This design was run with modified .lib files in place of the original ASAP7 PDK's. Gate delays, capacitances and power were changed (see the excerpt below), so these are not the results of the original ASAP7. The PDK's .lef, .gds and wire RC files are unchanged.

$ cat src/rtl/code_serializer.sv
// Shifts an accepted parallel code out MSB-first on `a`, then holds IDLE_LEVEL for a guard gap.
// First bit one cycle after accept; code_ready low for CODE_WIDTH+GUARD_CYCLES cycles, valid ignored meanwhile.
module code_serializer #(
   parameter int   CODE_WIDTH   = 5,
   parameter int   GUARD_CYCLES = 2,
   parameter logic IDLE_LEVEL   = 1'b1,
   parameter int   CNT_WIDTH    = 8
) (
   input  logic                  Clock,
   input  logic                  Reset,
   input  logic [CODE_WIDTH-1:0] code_in,
   input  logic                  code_valid,
   output logic                  code_ready,
   output logic                  a,
   output logic                  busy,
   output logic                  frame_done,
   output logic [CNT_WIDTH-1:0]  frame_count
);

   localparam int BW = $clog2(CODE_WIDTH + 1);
   localparam int GW = (GUARD_CYCLES > 0) ? $clog2(GUARD_CYCLES + 1) : 1;

   typedef enum logic [1:0] {IDLE, SHIFT, GUARD} state_t;

   state_t                state;
   logic [CODE_WIDTH-1:0] shreg;
   logic [BW-1:0]         bit_cnt;
   logic [GW-1:0]         guard_cnt;

   always_ff @(posedge Clock or posedge Reset) begin
      if (Reset) begin
         state       <= IDLE;
         a           <= IDLE_LEVEL;
         code_ready  <= 1'b1;
         busy        <= 1'b0;
         frame_done  <= 1'b0;
         frame_count <= '0;
         shreg       <= '0;
         bit_cnt     <= '0;
         guard_cnt   <= '0;
      end else begin
         frame_done <= 1'b0;
         case (state)
            IDLE: begin
               if (code_valid && code_ready) begin
                  // MSB goes straight to `a`; the register holds the remaining bits.
                  state      <= SHIFT;
                  a          <= code_in[CODE_WIDTH-1];
                  shreg      <= code_in << 1;
                  bit_cnt    <= BW'(1);
                  code_ready <= 1'b0;
                  busy       <= 1'b1;
               end
            end
            SHIFT: begin
               if (bit_cnt == BW'(CODE_WIDTH)) begin
                  bit_cnt <= '0;
                  a       <= IDLE_LEVEL;
                  if (GUARD_CYCLES > 0) begin
                     state     <= GUARD;
                     guard_cnt <= GW'(1);
                  end else begin
                     state       <= IDLE;
                     code_ready  <= 1'b1;
                     busy        <= 1'b0;
                     frame_done  <= 1'b1;
                     frame_count <= frame_count + CNT_WIDTH'(1);
                  end
               end else begin
                  a       <= shreg[CODE_WIDTH-1];
                  shreg   <= shreg << 1;
                  bit_cnt <= bit_cnt + BW'(1);
               end
            end
            GUARD: begin
               if (guard_cnt == GW'(GUARD_CYCLES)) begin
                  state       <= IDLE;
                  guard_cnt   <= '0;
                  code_ready  <= 1'b1;
                  busy        <= 1'b0;
                  frame_done  <= 1'b1;
                  frame_count <= frame_count + CNT_WIDTH'(1);
               end else begin
                  guard_cnt <= guard_cnt + GW'(1);
               end
            end
            default: begin
               state      <= IDLE;
               a          <= IDLE_LEVEL;
               code_ready <= 1'b1;
               busy       <= 1'b0;
            end
         endcase
      end
   end

endmodule

$ cat config.mk
export PLATFORM = asap7
export DESIGN_NAME = code_serializer
export DESIGN_NICKNAME = d
export VERILOG_FILES = /design/src/rtl/code_serializer.sv
export SDC_FILE = /design/constraint.sdc
export NUM_CORES = 1
export LEC_CHECK = 0
export ABC_AREA = 1
export ABC_CLOCK_PERIOD_IN_PS = 620
export BUFFER_PORTS_ARGS = -buffer_cell BUFx2_ASAP7_75t_R
export CAP_MARGIN = 10
export CORE_ASPECT_RATIO = 0.8
export CORE_UTILIZATION = 50
export CORNER = WC
export CTS_CLUSTER_DIAMETER = 15
export DETAILED_ROUTE_END_ITERATION = 16
export GPL_ROUTABILITY_DRIVEN = 0
export GPL_TIMING_DRIVEN = 1
export HOLD_SLACK_MARGIN = 8.0
export PLACE_DENSITY = 0.71
export SLEW_MARGIN = 20
export SYNTH_ARGS = -nofsm -noshare
export SYNTH_HDL_FRONTEND = slang
export SYNTH_SLANG_ARGS = --single-unit
export WC_NLDM_LIB_FILES = /design/modified/asap7sc7p5t_AO_RVT_SS_nldm_211120.lib /design/modified/asap7sc7p5t_INVBUF_RVT_SS_nldm_220122.lib /design/modified/asap7sc7p5t_OA_RVT_SS_nldm_211120.lib /design/modified/asap7sc7p5t_SIMPLE_RVT_SS_nldm_211120.lib /design/modified/asap7sc7p5t_SEQ_RVT_SS_nldm_220123.lib
$ cat constraint.sdc
# times in ps, capacitances in fF
create_clock -name Clock -period 620 [get_ports Clock]
set_clock_uncertainty 20 [all_clocks]
set_input_delay 62 -clock Clock [delete_from_list [all_inputs] [get_ports Clock]]
set_output_delay 62 -clock Clock [all_outputs]
set_load 1 [all_outputs]
$ cat asap7_excerpts/config.mk
# Some lines of asap7/config.mk
# A value set with ?= is a default, which the design's own settings replace.
export DONT_USE_CELLS          = *x1p*_ASAP7* *xp*_ASAP7*
export DONT_USE_CELLS          += SDF* ICG*
export PLACE_DENSITY ?= 0.60
export MIN_ROUTING_LAYER       ?= M2
export MIN_CLK_ROUTING_LAYER   ?= M4
export MAX_ROUTING_LAYER       ?= M7
$ cat asap7_excerpts/tech.lef
# Some lines of asap7/lef/asap7_tech_1x_201209.lef
LAYER M2
  TYPE ROUTING ;
  DIRECTION HORIZONTAL ;
  WIDTH 0.018 ;
  PITCH 0.045 0.036 ;
END M2
LAYER M3
  TYPE ROUTING ;
  DIRECTION VERTICAL ;
  PITCH 0.036 ;
  WIDTH 0.018 ;
END M3
LAYER M4
  TYPE ROUTING ;
  DIRECTION HORIZONTAL ;
  PITCH 0.048 ;
  WIDTH 0.024 ;
END M4
LAYER M5
  TYPE ROUTING ;
  DIRECTION VERTICAL ;
  PITCH 0.048 ;
  WIDTH 0.024 ;
END M5
LAYER M6
  TYPE ROUTING ;
  DIRECTION HORIZONTAL ;
  PITCH 0.064 ;
  WIDTH 0.032 ;
END M6
LAYER M7
  TYPE ROUTING ;
  DIRECTION VERTICAL ;
  PITCH 0.064 ;
  WIDTH 0.032 ;
  TYPE ROUTING ;
  DIRECTION VERTICAL ;
END M7
# Some lines of asap7/lef/asap7sc7p5t_28_R_1x_220121a.lef
SITE asap7sc7p5t
  CLASS CORE ;
  SIZE 0.054 BY 0.270 ;
END asap7sc7p5t
$ cat asap7_excerpts/setRC.tcl
# Some lines of asap7/setRC.tcl
# Resistance in kohm and capacitance in fF, per um of wire. Final timing uses extracted values instead.
set_layer_rc -layer M2 -resistance 4.62311E-02 -capacitance 1.84542E-01
set_layer_rc -layer M3 -resistance 3.63251E-02 -capacitance 1.53955E-01
set_layer_rc -layer M4 -resistance 2.03083E-02 -capacitance 1.89434E-01
set_layer_rc -layer M5 -resistance 1.93005E-02 -capacitance 1.71593E-01
set_layer_rc -layer M6 -resistance 1.18619E-02 -capacitance 1.76146E-01
set_layer_rc -layer M7 -resistance 1.25311E-02 -capacitance 1.47030E-01
set_wire_rc -signal -resistance 3.23151E-02 -capacitance 1.73323E-01
set_wire_rc -clock -resistance 5.13971E-02 -capacitance 1.44549E-01
$ cat asap7_excerpts/modified/cells.lib
/* modified .lib (not the original values) */
/* An excerpt, not the whole library; the values are the modified ones that the flow read. It holds,
   for a selection of cell families, the type with the most total area after synthesis of the first
   run. Some cells of the worst setup path after layout of the first run are included. Some of that
   path's arcs have their delay table, with only the index points near the path's slews and loads.
   Of an arc's conditions, only those that set its delay on the path are kept. The other tables are
   samples, cut to their first index points. Units and nominal conditions, the same in each file,
   are given once. Other cells, attributes and tables are omitted. */
/* /design/modified/asap7sc7p5t_AO_RVT_SS_nldm_211120.lib (modified) */
library (asap7sc7p5t_AO_RVT_SS_nldm_211120) {
  delay_model : table_lookup;
  capacitive_load_unit (1,ff);
  leakage_power_unit : "1pW";
  time_unit : "1ps";
  voltage_unit : "1V";
  input_threshold_pct_fall : 50;
  input_threshold_pct_rise : 50;
  nom_voltage : 0.63;
  output_threshold_pct_fall : 50;
  output_threshold_pct_rise : 50;
  slew_lower_threshold_pct_fall : 10;
  slew_lower_threshold_pct_rise : 10;
  slew_upper_threshold_pct_fall : 90;
  slew_upper_threshold_pct_rise : 90;
  lu_table_template (delay_template_7x7_x1) {
    variable_1 : input_net_transition;
    variable_2 : total_output_net_capacitance;
  }
  power_lut_template (power_template_7x7_x1) {
    variable_1 : input_transition_time;
    variable_2 : total_output_net_capacitance;
  }
  cell (AOI21x1_ASAP7_75t_R) {
    area : 0.11664;
    leakage_power () {
      value : 1483.19;
    }
    pin (Y) {
      direction : output;
      function : "(!A1 * !B) + (!A2 * !B)";
      timing () {
        related_pin : "A1";
        timing_sense : negative_unate;
        timing_type : combinational;
        cell_rise (delay_template_7x7_x1) {
          index_1 ("5, 10, 20");
          index_2 ("0.36, 0.72");
          values ( \
            "14.333, 17.2582", \
            "15.7477, 18.6943", \
            "18.4252, 21.5157" \
          );
        }
      }
      internal_power () {
        related_pin : "B";
        when : "(!A1 * !A2)";
        rise_power (power_template_7x7_x1) {
          index_1 ("5, 10");
          index_2 ("0.36, 0.72");
          values ( \
            "0.218711, 0.221389", \
            "0.214941, 0.216362" \
          );
        }
      }
    }
    pin (A1) {
      direction : input;
      capacitance : 0.82356;
    }
    pin (A2) {
      direction : input;
      capacitance : 0.708282;
    }
    pin (B) {
      direction : input;
      capacitance : 0.85308;
    }
  }
}
/* /design/modified/asap7sc7p5t_INVBUF_RVT_SS_nldm_220122.lib (modified) */
library (asap7sc7p5t_INVBUF_RVT_SS_nldm_211120) {
  lu_table_template (delay_template_7x7_x1) {
    variable_1 : input_net_transition;
    variable_2 : total_output_net_capacitance;
  }
  cell (BUFx2_ASAP7_75t_R) {
    area : 0.0729;
    leakage_power () {
      value : 1338.99;
    }
    pin (Y) {
      direction : output;
      function : "A";
      timing () {
        related_pin : "A";
        timing_sense : positive_unate;
        timing_type : combinational;
        cell_rise (delay_template_7x7_x1) {
          index_1 ("5, 10");
          index_2 ("1.44, 2.88, 5.76");
          values ( \
            "23.1867, 28.2196, 37.3971", \
            "24.989, 30.0443, 39.1275" \
          );
        }
      }
    }
    pin (A) {
      direction : input;
      capacitance : 0.541955;
    }
  }
  cell (INVx1_ASAP7_75t_R) {
    area : 0.04374;
    leakage_power () {
      value : 544.512;
    }
    pin (Y) {
      direction : output;
      function : "!A";
    }
    pin (A) {
      direction : input;
      capacitance : 0.61928;
    }
  }
  cell (INVx2_ASAP7_75t_R) {
    area : 0.05832;
    pin (Y) {
      direction : output;
      function : "!A";
      timing () {
        related_pin : "A";
        timing_sense : negative_unate;
        timing_type : combinational;
        cell_rise (delay_template_7x7_x1) {
          index_1 ("80, 160");
          index_2 ("1.44, 2.88, 5.76");
          values ( \
            "35.3322, 48.7911, 68.7445", \
            "46.2489, 64.5666, 92.3364" \
          );
        }
      }
    }
    pin (A) {
      direction : input;
      capacitance : 1.18702;
    }
  }
}
/* /design/modified/asap7sc7p5t_OA_RVT_SS_nldm_211120.lib (modified) */
library (asap7sc7p5t_OA_RVT_SS_nldm_211120) {
  lu_table_template (delay_template_7x7_x1) {
    variable_1 : input_net_transition;
    variable_2 : total_output_net_capacitance;
  }
  cell (OAI21x1_ASAP7_75t_R) {
    area : 0.11664;
    leakage_power () {
      value : 1202.8;
    }
    pin (Y) {
      direction : output;
      function : "(!A1 * !A2) + (!B)";
      timing () {
        related_pin : "A1";
        timing_sense : negative_unate;
        timing_type : combinational;
        cell_rise (delay_template_7x7_x1) {
          index_1 ("5, 10, 20");
          index_2 ("0.72, 1.44");
          values ( \
            "20.4013, 26.7142", \
            "22.3059, 28.5888", \
            "26.3903, 32.689" \
          );
        }
      }
    }
    pin (A1) {
      direction : input;
      capacitance : 1.23389;
    }
    pin (A2) {
      direction : input;
      capacitance : 1.04924;
    }
    pin (B) {
      direction : input;
      capacitance : 1.40107;
    }
  }
}
/* /design/modified/asap7sc7p5t_SIMPLE_RVT_SS_nldm_211120.lib (modified) */
library (asap7sc7p5t_SIMPLE_RVT_SS_nldm_211120) {
  lu_table_template (delay_template_7x7_x1) {
    variable_1 : input_net_transition;
    variable_2 : total_output_net_capacitance;
  }
  power_lut_template (power_template_7x7_x1) {
    variable_1 : input_transition_time;
    variable_2 : total_output_net_capacitance;
  }
  cell (AND3x1_ASAP7_75t_R) {
    area : 0.08748;
    leakage_power () {
      value : 874.524;
    }
    pin (Y) {
      direction : output;
      function : "(A * B * C)";
      timing () {
        related_pin : "A";
        timing_sense : positive_unate;
        timing_type : combinational;
        cell_rise (delay_template_7x7_x1) {
          index_1 ("5, 10, 20");
          index_2 ("0.72, 1.44, 2.88");
          values ( \
            "42.7192, 50.4904, 63.9723", \
            "44.3317, 52.0571, 65.5776", \
            "48.0279, 55.7761, 69.2871" \
          );
        }
      }
    }
    pin (A) {
      direction : input;
      capacitance : 0.548668;
    }
    pin (B) {
      direction : input;
      capacitance : 0.511133;
    }
    pin (C) {
      direction : input;
      capacitance : 0.510343;
    }
  }
  cell (NAND2x1_ASAP7_75t_R) {
    area : 0.08748;
    leakage_power () {
      value : 448.756;
    }
    pin (Y) {
      direction : output;
      function : "(!A) + (!B)";
    }
    pin (A) {
      direction : input;
      capacitance : 0.971144;
    }
    pin (B) {
      direction : input;
      capacitance : 0.970666;
    }
  }
  cell (NAND2x2_ASAP7_75t_R) {
    area : 0.1458;
    pin (Y) {
      direction : output;
      function : "(!A) + (!B)";
      timing () {
        related_pin : "A";
        timing_sense : negative_unate;
        timing_type : combinational;
        cell_rise (delay_template_7x7_x1) {
          index_1 ("40, 80");
          index_2 ("5.76, 11.52");
          values ( \
            "48.7621, 70.353", \
            "65.111, 87.5623" \
          );
        }
      }
    }
    pin (A) {
      direction : input;
      capacitance : 1.88078;
    }
    pin (B) {
      direction : input;
      capacitance : 2.0065;
    }
  }
  cell (NOR2x1_ASAP7_75t_R) {
    area : 0.08748;
    leakage_power () {
      value : 622.164;
    }
    pin (Y) {
      direction : output;
      function : "(!A * !B)";
      internal_power () {
        related_pin : "B";
        rise_power (power_template_7x7_x1) {
          index_1 ("5, 10, 20");
          index_2 ("0.72, 1.44");
          values ( \
            "0.214876, 0.218003", \
            "0.209114, 0.212866", \
            "0.204467, 0.207518" \
          );
        }
      }
    }
    pin (A) {
      direction : input;
      capacitance : 0.761566;
    }
    pin (B) {
      direction : input;
      capacitance : 0.77408;
    }
  }
  cell (NOR2x2_ASAP7_75t_R) {
    area : 0.1458;
    pin (Y) {
      direction : output;
      function : "(!A * !B)";
      timing () {
        related_pin : "B";
        timing_sense : negative_unate;
        timing_type : combinational;
        cell_fall (delay_template_7x7_x1) {
          index_1 ("40, 80");
          index_2 ("2.88, 5.76, 11.52");
          values ( \
            "31.7084, 41.601, 58.7856", \
            "43.1426, 56.807, 77.4274" \
          );
        }
      }
    }
    pin (A) {
      direction : input;
      capacitance : 1.46621;
    }
    pin (B) {
      direction : input;
      capacitance : 1.56105;
    }
  }
  cell (NOR3x1_ASAP7_75t_R) {
    area : 0.16038;
    pin (Y) {
      direction : output;
      function : "(!A * !B * !C)";
      timing () {
        related_pin : "A";
        timing_sense : negative_unate;
        timing_type : combinational;
        cell_fall (delay_template_7x7_x1) {
          index_1 ("40, 80, 160");
          index_2 ("2.88, 5.76");
          values ( \
            "43.6287, 60.8039", \
            "59.3182, 79.6462", \
            "81.9038, 109.363" \
          );
        }
      }
    }
    pin (A) {
      direction : input;
      capacitance : 1.00169;
    }
    pin (B) {
      direction : input;
      capacitance : 0.970988;
    }
    pin (C) {
      direction : input;
      capacitance : 0.93444;
    }
  }
  cell (OR2x2_ASAP7_75t_R) {
    area : 0.08748;
    leakage_power () {
      value : 1481.14;
    }
    pin (Y) {
      direction : output;
      function : "(A) + (B)";
      timing () {
        related_pin : "A";
        timing_sense : positive_unate;
        timing_type : combinational;
        cell_rise (delay_template_7x7_x1) {
          index_1 ("5, 10, 20");
          index_2 ("1.44, 2.88");
          values ( \
            "36.5765, 44.0165", \
            "39.2168, 46.6498", \
            "44.2198, 51.6335" \
          );
        }
      }
    }
    pin (A) {
      direction : input;
      capacitance : 0.473034;
    }
    pin (B) {
      direction : input;
      capacitance : 0.486821;
    }
  }
  cell (TIEHIx1_ASAP7_75t_R) {
    area : 0.04374;
    leakage_power () {
      value : 0.710968;
    }
    pin (H) {
      direction : output;
      function : "1";
    }
  }
  cell (XOR2x2_ASAP7_75t_R) {
    area : 0.16038;
    leakage_power () {
      value : 2666.14;
    }
    pin (Y) {
      direction : output;
      function : "(A * !B) + (!A * B)";
      timing () {
        related_pin : "A";
        timing_sense : negative_unate;
        timing_type : combinational;
        when : "B";
        cell_rise (delay_template_7x7_x1) {
          index_1 ("40, 80");
          index_2 ("1.44, 2.88, 5.76");
          values ( \
            "73.8982, 81.4415, 94.4621", \
            "85.1647, 92.7024, 105.775" \
          );
        }
      }
    }
    pin (A) {
      direction : input;
      capacitance : 0.889618;
    }
    pin (B) {
      direction : input;
      capacitance : 0.946214;
    }
  }
}
/* /design/modified/asap7sc7p5t_SEQ_RVT_SS_nldm_220123.lib (modified) */
library (asap7sc7p5t_SEQ_RVT_SS_nldm_220123) {
  lu_table_template (delay_template_7x7) {
    variable_1 : input_net_transition;
    variable_2 : total_output_net_capacitance;
  }
  power_lut_template (passive_power_template_7x1) {
    variable_1 : input_transition_time;
  }
  cell (DFFASRHQNx1_ASAP7_75t_R) {
    area : 0.37908;
    leakage_power () {
      value : 1842.02;
    }
    pin (QN) {
      direction : output;
      function : "IQN";
      timing () {
        related_pin : "CLK";
        timing_sense : non_unate;
        timing_type : rising_edge;
        cell_fall (delay_template_7x7) {
          index_1 ("20, 40, 80");
          index_2 ("1.44, 2.88, 5.76");
          values ( \
            "147.606, 169.621, 201.466", \
            "158.308, 180.338, 212.161", \
            "175.438, 197.47, 229.326" \
          );
        }
      }
    }
    pin (CLK) {
      direction : input;
      capacitance : 0.516439;
      internal_power () {
        when : "(!D * !RESETN * !SETN * !QN)";
        rise_power (passive_power_template_7x1) {
          index_1 ("5, 10, 20");
          values ( \
            "0.227127, 0.225445, 0.22278" \
          );
        }
      }
    }
    pin (D) {
      direction : input;
      capacitance : 0.628095;
    }
    pin (RESETN) {
      direction : input;
      capacitance : 0.83779;
    }
    pin (SETN) {
      direction : input;
      capacitance : 1.22143;
    }
    ff (IQN,IQNN) {
      clear : "!SETN";
      clocked_on : "CLK";
      next_state : "!D";
      preset : "!RESETN";
    }
  }
}
(results with the modified .lib)
# Use of the excerpt's cells after synthesis of the first run
# synth_cell_usage
cell	count	total_area_um2
DFFASRHQNx1	23	8.719
NOR2x1	19	1.662
AOI21x1	10	1.166
INVx1	22	0.962
NAND2x1	11	0.962
XOR2x2	6	0.962
NOR2x2	4	0.583
INVx2	8	0.467
NOR3x1	2	0.321
NAND2x2	2	0.292
OAI21x1	2	0.233
BUFx2	3	0.219
AND3x1	2	0.175
OR2x2	1	0.087
TIEHIx1	1	0.044
other types (10)	18	1.910
total	134	18.764

# Cell delays on the worst setup path of the routed design of the first run
# Extracted parasitics: loads include the wires, and delays are computed at the effective capacitance, not at the whole load.
# layout_launch
path_type	register -> register
launch_clock_arrival_ps	71.0
# layout_arcs
cell	pins	edges	wire_delay_in_ps	input_transition_ps	fanout	load_fF	cell_delay_ps
DFFASRHQNx1	CLK to QN	rise to fall	0.0	64.5	5	4.67	210.4
INVx2	A to Y	fall to rise	0.4	125.0	1	1.60	43.2
NOR2x2	B to Y	rise to fall	0.1	55.6	4	4.49	42.3
NAND2x2	A to Y	fall to rise	0.4	45.5	5	6.77	54.4
NOR3x1	A to Y	rise to fall	0.8	74.0	3	3.14	58.7
XOR2x2	A to Y	fall to rise	0.2	73.2	1	0.67	79.2
# layout_path_end
t_arrival_ps	561.0
required_ps	638.0
path_slack_ps	77.0

(results with the modified .lib)
==> out/summary.txt, run 1 <==
status: completed
combinational share of power: 8.9%
Reg2Reg Launch Point: state[0]
Initial DRT Pass Iterations: 2
clock share of power: 40.2%
Hold Path Class: in -> reg
post-layout util: 66.4%
first-pass GRT wire length: 492 um
hold depth: 5
nets@finish: 197
Async SR Flop Fraction: 100%
Rel. slew slack: 56.5%
latest clock arrival within the worst-skew pair: 72 ps
maxcap violations: 0
vias in the first global route: 1,143
Non-Filler Instances: 226
Worst Path Arrival: 561 ps
area post-placement: 22.2 um2
CTS tree: done
Post-CTS Setup Inserts: 0
Synth top area share: 46.5%
RSZ-0062 raised after global routing: no
drt initial violations: 11
GRT Residual Overflow: 0
Cells after Synth: 134
Crit. End Element: flip-flop
Int Pwr: 0.0283 mW
TritonCTS Buffers: 3
Net Sw Frac: 33.1%
leak pwr: 162 nW
Post-Layout Inst Area: 23.2 um2
Final min period: 543 ps
setup violators final: 0
Post-CTS Resized: 0
P_sw: 0.0140 mW
Seq. cell area: 8.72 um2
clock sink total: 23
Sequential Power Share: 50.9%
Post-Place Cells: 213
CTS Root Buffer Type: BUFx2
dpl hpwl: 232 um
routed len/inst: 1.25 um
initial core utilization: 53.8%
CP max FO: 5
fin crit share: 87.6%
Seq cells post-synth: 23
layout cell share with drive strength beyond 1: 33.5%
VDD IR max: 0.808 mV
number of port buffers: 19
total power: 0.0425 mW
vias per cell: 5.26
min-delay src: code_in[4]
number of routed nets with antenna violations: 0
Worst-path clk slew: 66 ps
Most used DFF post-synth: DFFASRHQNx1
CTS H-tree lvls: 1
Die W: 8.85 um
commonest non-fill, non-tap cell in the layout: BUFx2
CP required: 638 ps
pre-CTS WS: 82.1 ps
Area contributors post-synth: DFFASRHQNx1 46%, NOR2x1 8.9%, AOI21x1 6.2%, INVx1 5.1%, NAND2x1 5.1%
diode count: 0
DIE AREA: 66.2 um2
WS Path Type: reg -> reg
DR vias: 1,189
P&R area growth vs syn: 23.5%
Pins Over Slew Limit: 0
drt drc: 0
core outline area: 34.9 um2
R2R depth: 5
# fillers: 197
Startpoint Class: flip-flop
mapped cell area: 18.8 um2
Ports: 20
worst hold slack: 9.49 ps
beginning of the critical path: state[0]
Fmax achieved: 1840 MHz
Least-Margin Pin Slew: 139 ps
hold_buf cts: 9
multi-input logic area: 8.19 um2
Seq/Total Area, Yosys: 46.5%
setup TNS: 0 ps
Cell Rows: 19
Mean Syn Cell Area: 0.140 um2
commonest cells after routing, fill and taps aside: 35 x BUFx2, 23 x DFFASRHQNx1, 23 x TIEHIx1
Hold Vio Cnt, Final: 0
clock buffer depth: 2
Total GRT Usage: 5.70%
synth warn: 1
setup ws final: 77.0 ps
WL final: 282 um
largest net degree at the start of global routing: 14
Die H: 7.48 um
PwrDens: 1830 nW/um2
cell taking the most area after synthesis: DFFASRHQNx1
Distinct cells, synth: 25
[state kept, by name, indices dropped and copies added, names as in the netlist]
signal and cells:
busy 1, a 1, guard_cnt 2, frame_count 8, shreg 4, bit_cnt 3
state 2, frame_done 1, code_ready 1
[synth_stat cells, drive strengths merged, types with 2 or more instances]
| master | number |
|---|---|
| AO21 | 6 |
| NAND2 | 13 |
| NOR2 | 23 |
| AND3 | 2 |
| AO22 | 2 |
| OA21 | 2 |
| DFFASRHQN | 23 |
| NAND3 | 2 |
| OAI21 | 2 |
| NOR3 | 2 |
| BUF | 4 |
| XOR2 | 6 |
| INV | 31 |
| AOI21 | 10 |
[per-layer routing]
metal	routed length, um	track usage [%]	vias to the layer above
M7	0	0	-
M6	0	0	0
M5	12	1.61	0
M4	25	2.89	14
M3	129	10.9	47
M2	114	12.6	643
M1	-	-	485
[path summary, 6_finish.rpt]
path	to	slack [ps]
max	frame_count[4]	77
min	a	9
max reg2reg	frame_count[4]	77
min reg2reg	frame_count[6]	104
max in group asynchronous	frame_count[1]	460
min in group asynchronous	a	13
[power groups by stage]
stage	clock (mW)	combinational, mW	sequential [mW]
6_report	0.0171	0.00378	0.0216
5_1_grt	0.0184	0.00402	0.0216
4_1_cts	0.0177	0.00376	0.0216
3_5_place_dp	0	0.00293	0.0224
3_3_place_gp	0	0.00292	0.0224
2_1_floorplan	0	0.00196	0.0224
[kinds of logic after synthesis]
| family | after synthesis | synth area share (%) |
|---|---|---|
| DFF | 23 | 46.5 |
| other | 1 | 0.233 |
| AOI/OAI and AO/OA | 23 | 13.5 |
| and+or+nand+nor | 46 | 25.0 |
| xor gates and xnor gates | 6 | 5.13 |
| buffers and inverters | 35 | 9.63 |
[final cells by class]
cell class / instances / share of cell area, %
repair buffers: 32 / 10.1
clock buffers: 3 / 0.944
well taps: 38 / 4.78
clock inverters: 1 / 0.315
inverters: 31 / 6.55
flip-flops and latches: 23 / 37.6
multi-input cells: 75 / 35.4
tie cells: 23 / 4.34
[critical path, cell delays in order (launching register included)]
cell and delay (ps):
DFFASRHQNx1 210, INVx2 43, NOR2x2 42, NAND2x2 54
NOR3x1 59, XOR2x2 79
No activity file was read; power rests on OpenSTA's default activity.
==> run 2, diff against run 1 <==
- ABC_CLOCK_PERIOD_IN_PS: 620 -> 590
- CELL_PAD_IN_SITES_DETAIL_PLACEMENT: unset -> 0
- CELL_PAD_IN_SITES_GLOBAL_PLACEMENT: unset -> 1
- CORE_UTILIZATION: 50 -> 45
- PLACE_DENSITY: 0.71 -> 0.78
- clock period: 620 -> 590 ps (I/O delays scaled with it)
(results with the modified .lib)
==> out/summary.txt, run 2 (synthesis results as in run 1) <==
initial core utilization: 46.1% (-7.7 points)
R2R depth: 5 (unchanged)
first-pass GRT wire length: 518 um (+5.3%)
DIE AREA: 71.7 um2 (+8.3%)
Fmax achieved: 1880 MHz (+2.2%)
Top reg by flops: frame_count
routed len/inst: 1.25 um (about the same)
fin crit share: 90.0% (+2.5 points)
drt drc: 0 (unchanged)
Least-Margin Pin Slew: 124 ps (-15.4 ps)
setup ws final: 58.7 ps (-18.3 ps)
CTS H-tree lvls: 1 (unchanged)
VDD IR max: 0.929 mV (+15%)
maxcap violations: 0 (unchanged)
area post-placement: 22.8 um2 (+2.8%)
Largest regs: frame_count: 8 flops, shreg: 4 flops, bit_cnt: 3 flops
Worst-path clk slew: 69 ps (+3 ps)
CTS Root Buffer Type: BUFx2
CP required: 610 ps (-28 ps)
layout cell share with drive strength beyond 1: 35.2% (+1.7 points)
diode count: 0 (unchanged)
latest clock arrival within the worst-skew pair: 74 ps (about the same)
clock buffer depth: 2 (unchanged)
number of routed nets with antenna violations: 0 (unchanged)
dpl hpwl: 240 um (+3.8%)
Initial DRT Pass Iterations: 2 (unchanged)
Pins Over Slew Limit: 0 (unchanged)
vias in the first global route: 1,222 (+6.9%)
setup violators final: 0 (unchanged)
Hold Path Class: in -> reg
GRT Residual Overflow: 0 (unchanged)
worst hold slack: 13.1 ps (+3.59 ps)
WL final: 293 um (+3.9%)
core outline area: 40.7 um2 (+17%)
TritonCTS Buffers: 3 (unchanged)
Crit. End Element: flip-flop
Worst Path Arrival: 551 ps (-10 ps)
Post-CTS Setup Inserts: 0 (unchanged)
Total GRT Usage: 5.55% (-0.16 points)
clock sink total: 23 (unchanged)
RSZ-0062 raised after global routing: no
nets@finish: 202 (+2.5%)
P&R area growth vs syn: 27.2%
commonest cells after routing, fill and taps aside: 37 x BUFx2, 23 x DFFASRHQNx1, 23 x TIEHIx1
CP max FO: 5 (unchanged)
Final min period: 531 ps (-11.7 ps)
commonest non-fill, non-tap cell in the layout: BUFx2
Ports: 20 (unchanged)
Hold Vio Cnt, Final: 0 (unchanged)
CTS tree: done
Post-Layout Inst Area: 23.9 um2 (+3.0%)
number of port buffers: 19 (unchanged)
drt initial violations: 2 (-9)
Startpoint Class: flip-flop
DR vias: 1,220 (+2.6%)
WS Path Type: reg -> reg
largest net degree at the start of global routing: 14 (unchanged)
PwrDens: 1920 nW/um2 (+5.0%)
vias per cell: 5.19 (-1.3%)
leak pwr: 170 nW (+5.1%)
Cell Rows: 21 (+2)
Die H: 7.78 um (+4.0%)
setup TNS: 0 ps (unchanged)
pre-CTS WS: 67.9 ps (-14.1 ps)
hold depth: 3 (-2)
status: completed
Die W: 9.22 um (+4.2%)
max reg flops: 8 (unchanged)
Rel. slew slack: 61.4% (+4.8 points)
==> run 2: changes by cell type in the layout (fill, tap and decap cells not counted) <==
cell	previous run	this run
BUFx2	35	37
BUFx6f	0	3
==> run 2: through the flow <==
stage          util [%]  cells  power [mW]
2_1_floorplan         -    156      0.0256
3_3_place_gp       55.0    218      0.0265
3_5_place_dp       56.1    221      0.0272
4_1_cts            58.6    235      0.0463
5_1_grt            58.6    235      0.0475
6_report           58.6    235      0.0459
==> run 2: path summary, 6_finish.rpt <==
path	slack [ps]	startpoint	endpoint
max	59	guard_cnt[0]	frame_count[4]
min	13	code_valid	busy
max reg2reg	59	guard_cnt[0]	frame_count[4]
min reg2reg	104	frame_count[6]	frame_count[6]
max in group asynchronous	418	Reset	shreg[1]
min in group asynchronous	22	Reset	a
==> run 2: layout make-up <==
class | count | area, um2
fill | 237 | 16.9
sequential | 23 | 8.72
multi-input combinational | 75 | 8.19
timing repair buffer | 37 | 2.92
inverter | 31 | 1.52
tap | 42 | 1.22
tie | 23 | 1.01
clock buffer | 3 | 0.219
clock inverter | 1 | 0.0729
==> run 2: routing by layer <==
layer	global-route usage [%]	wire length [um]	up-vias
M5	1.12	9	0
M2	12.9	129	672
M7	0	0	-
M1	-	-	495
M4	2.53	17	14
M3	10.6	136	39
M6	0	0	0
==> run 2: power by group <==
group | internal, mW | total [mW] | switching [mW]
logic | 0.00210 | 0.00468 | 0.00243
registers | 0.0227 | 0.0227 | 0
clock network | 0.00551 | 0.0185 | 0.0130
total | 0.0303 | 0.0459 | 0.0155
==> run 2: timing repair <==
action                    in CTS  in global routing
hold buffers                  10                  0
gates resized for setup        0                  0
hold endpoints to repair      15                  0
==> run 2: worst max-delay path, stage by stage (launching register included) <==
cell,delay (ps)
DFFASRHQNx1,194
INVx2,46
NOR2x1,41
NAND2x2,56
NOR3x1,59
XOR2x2,79
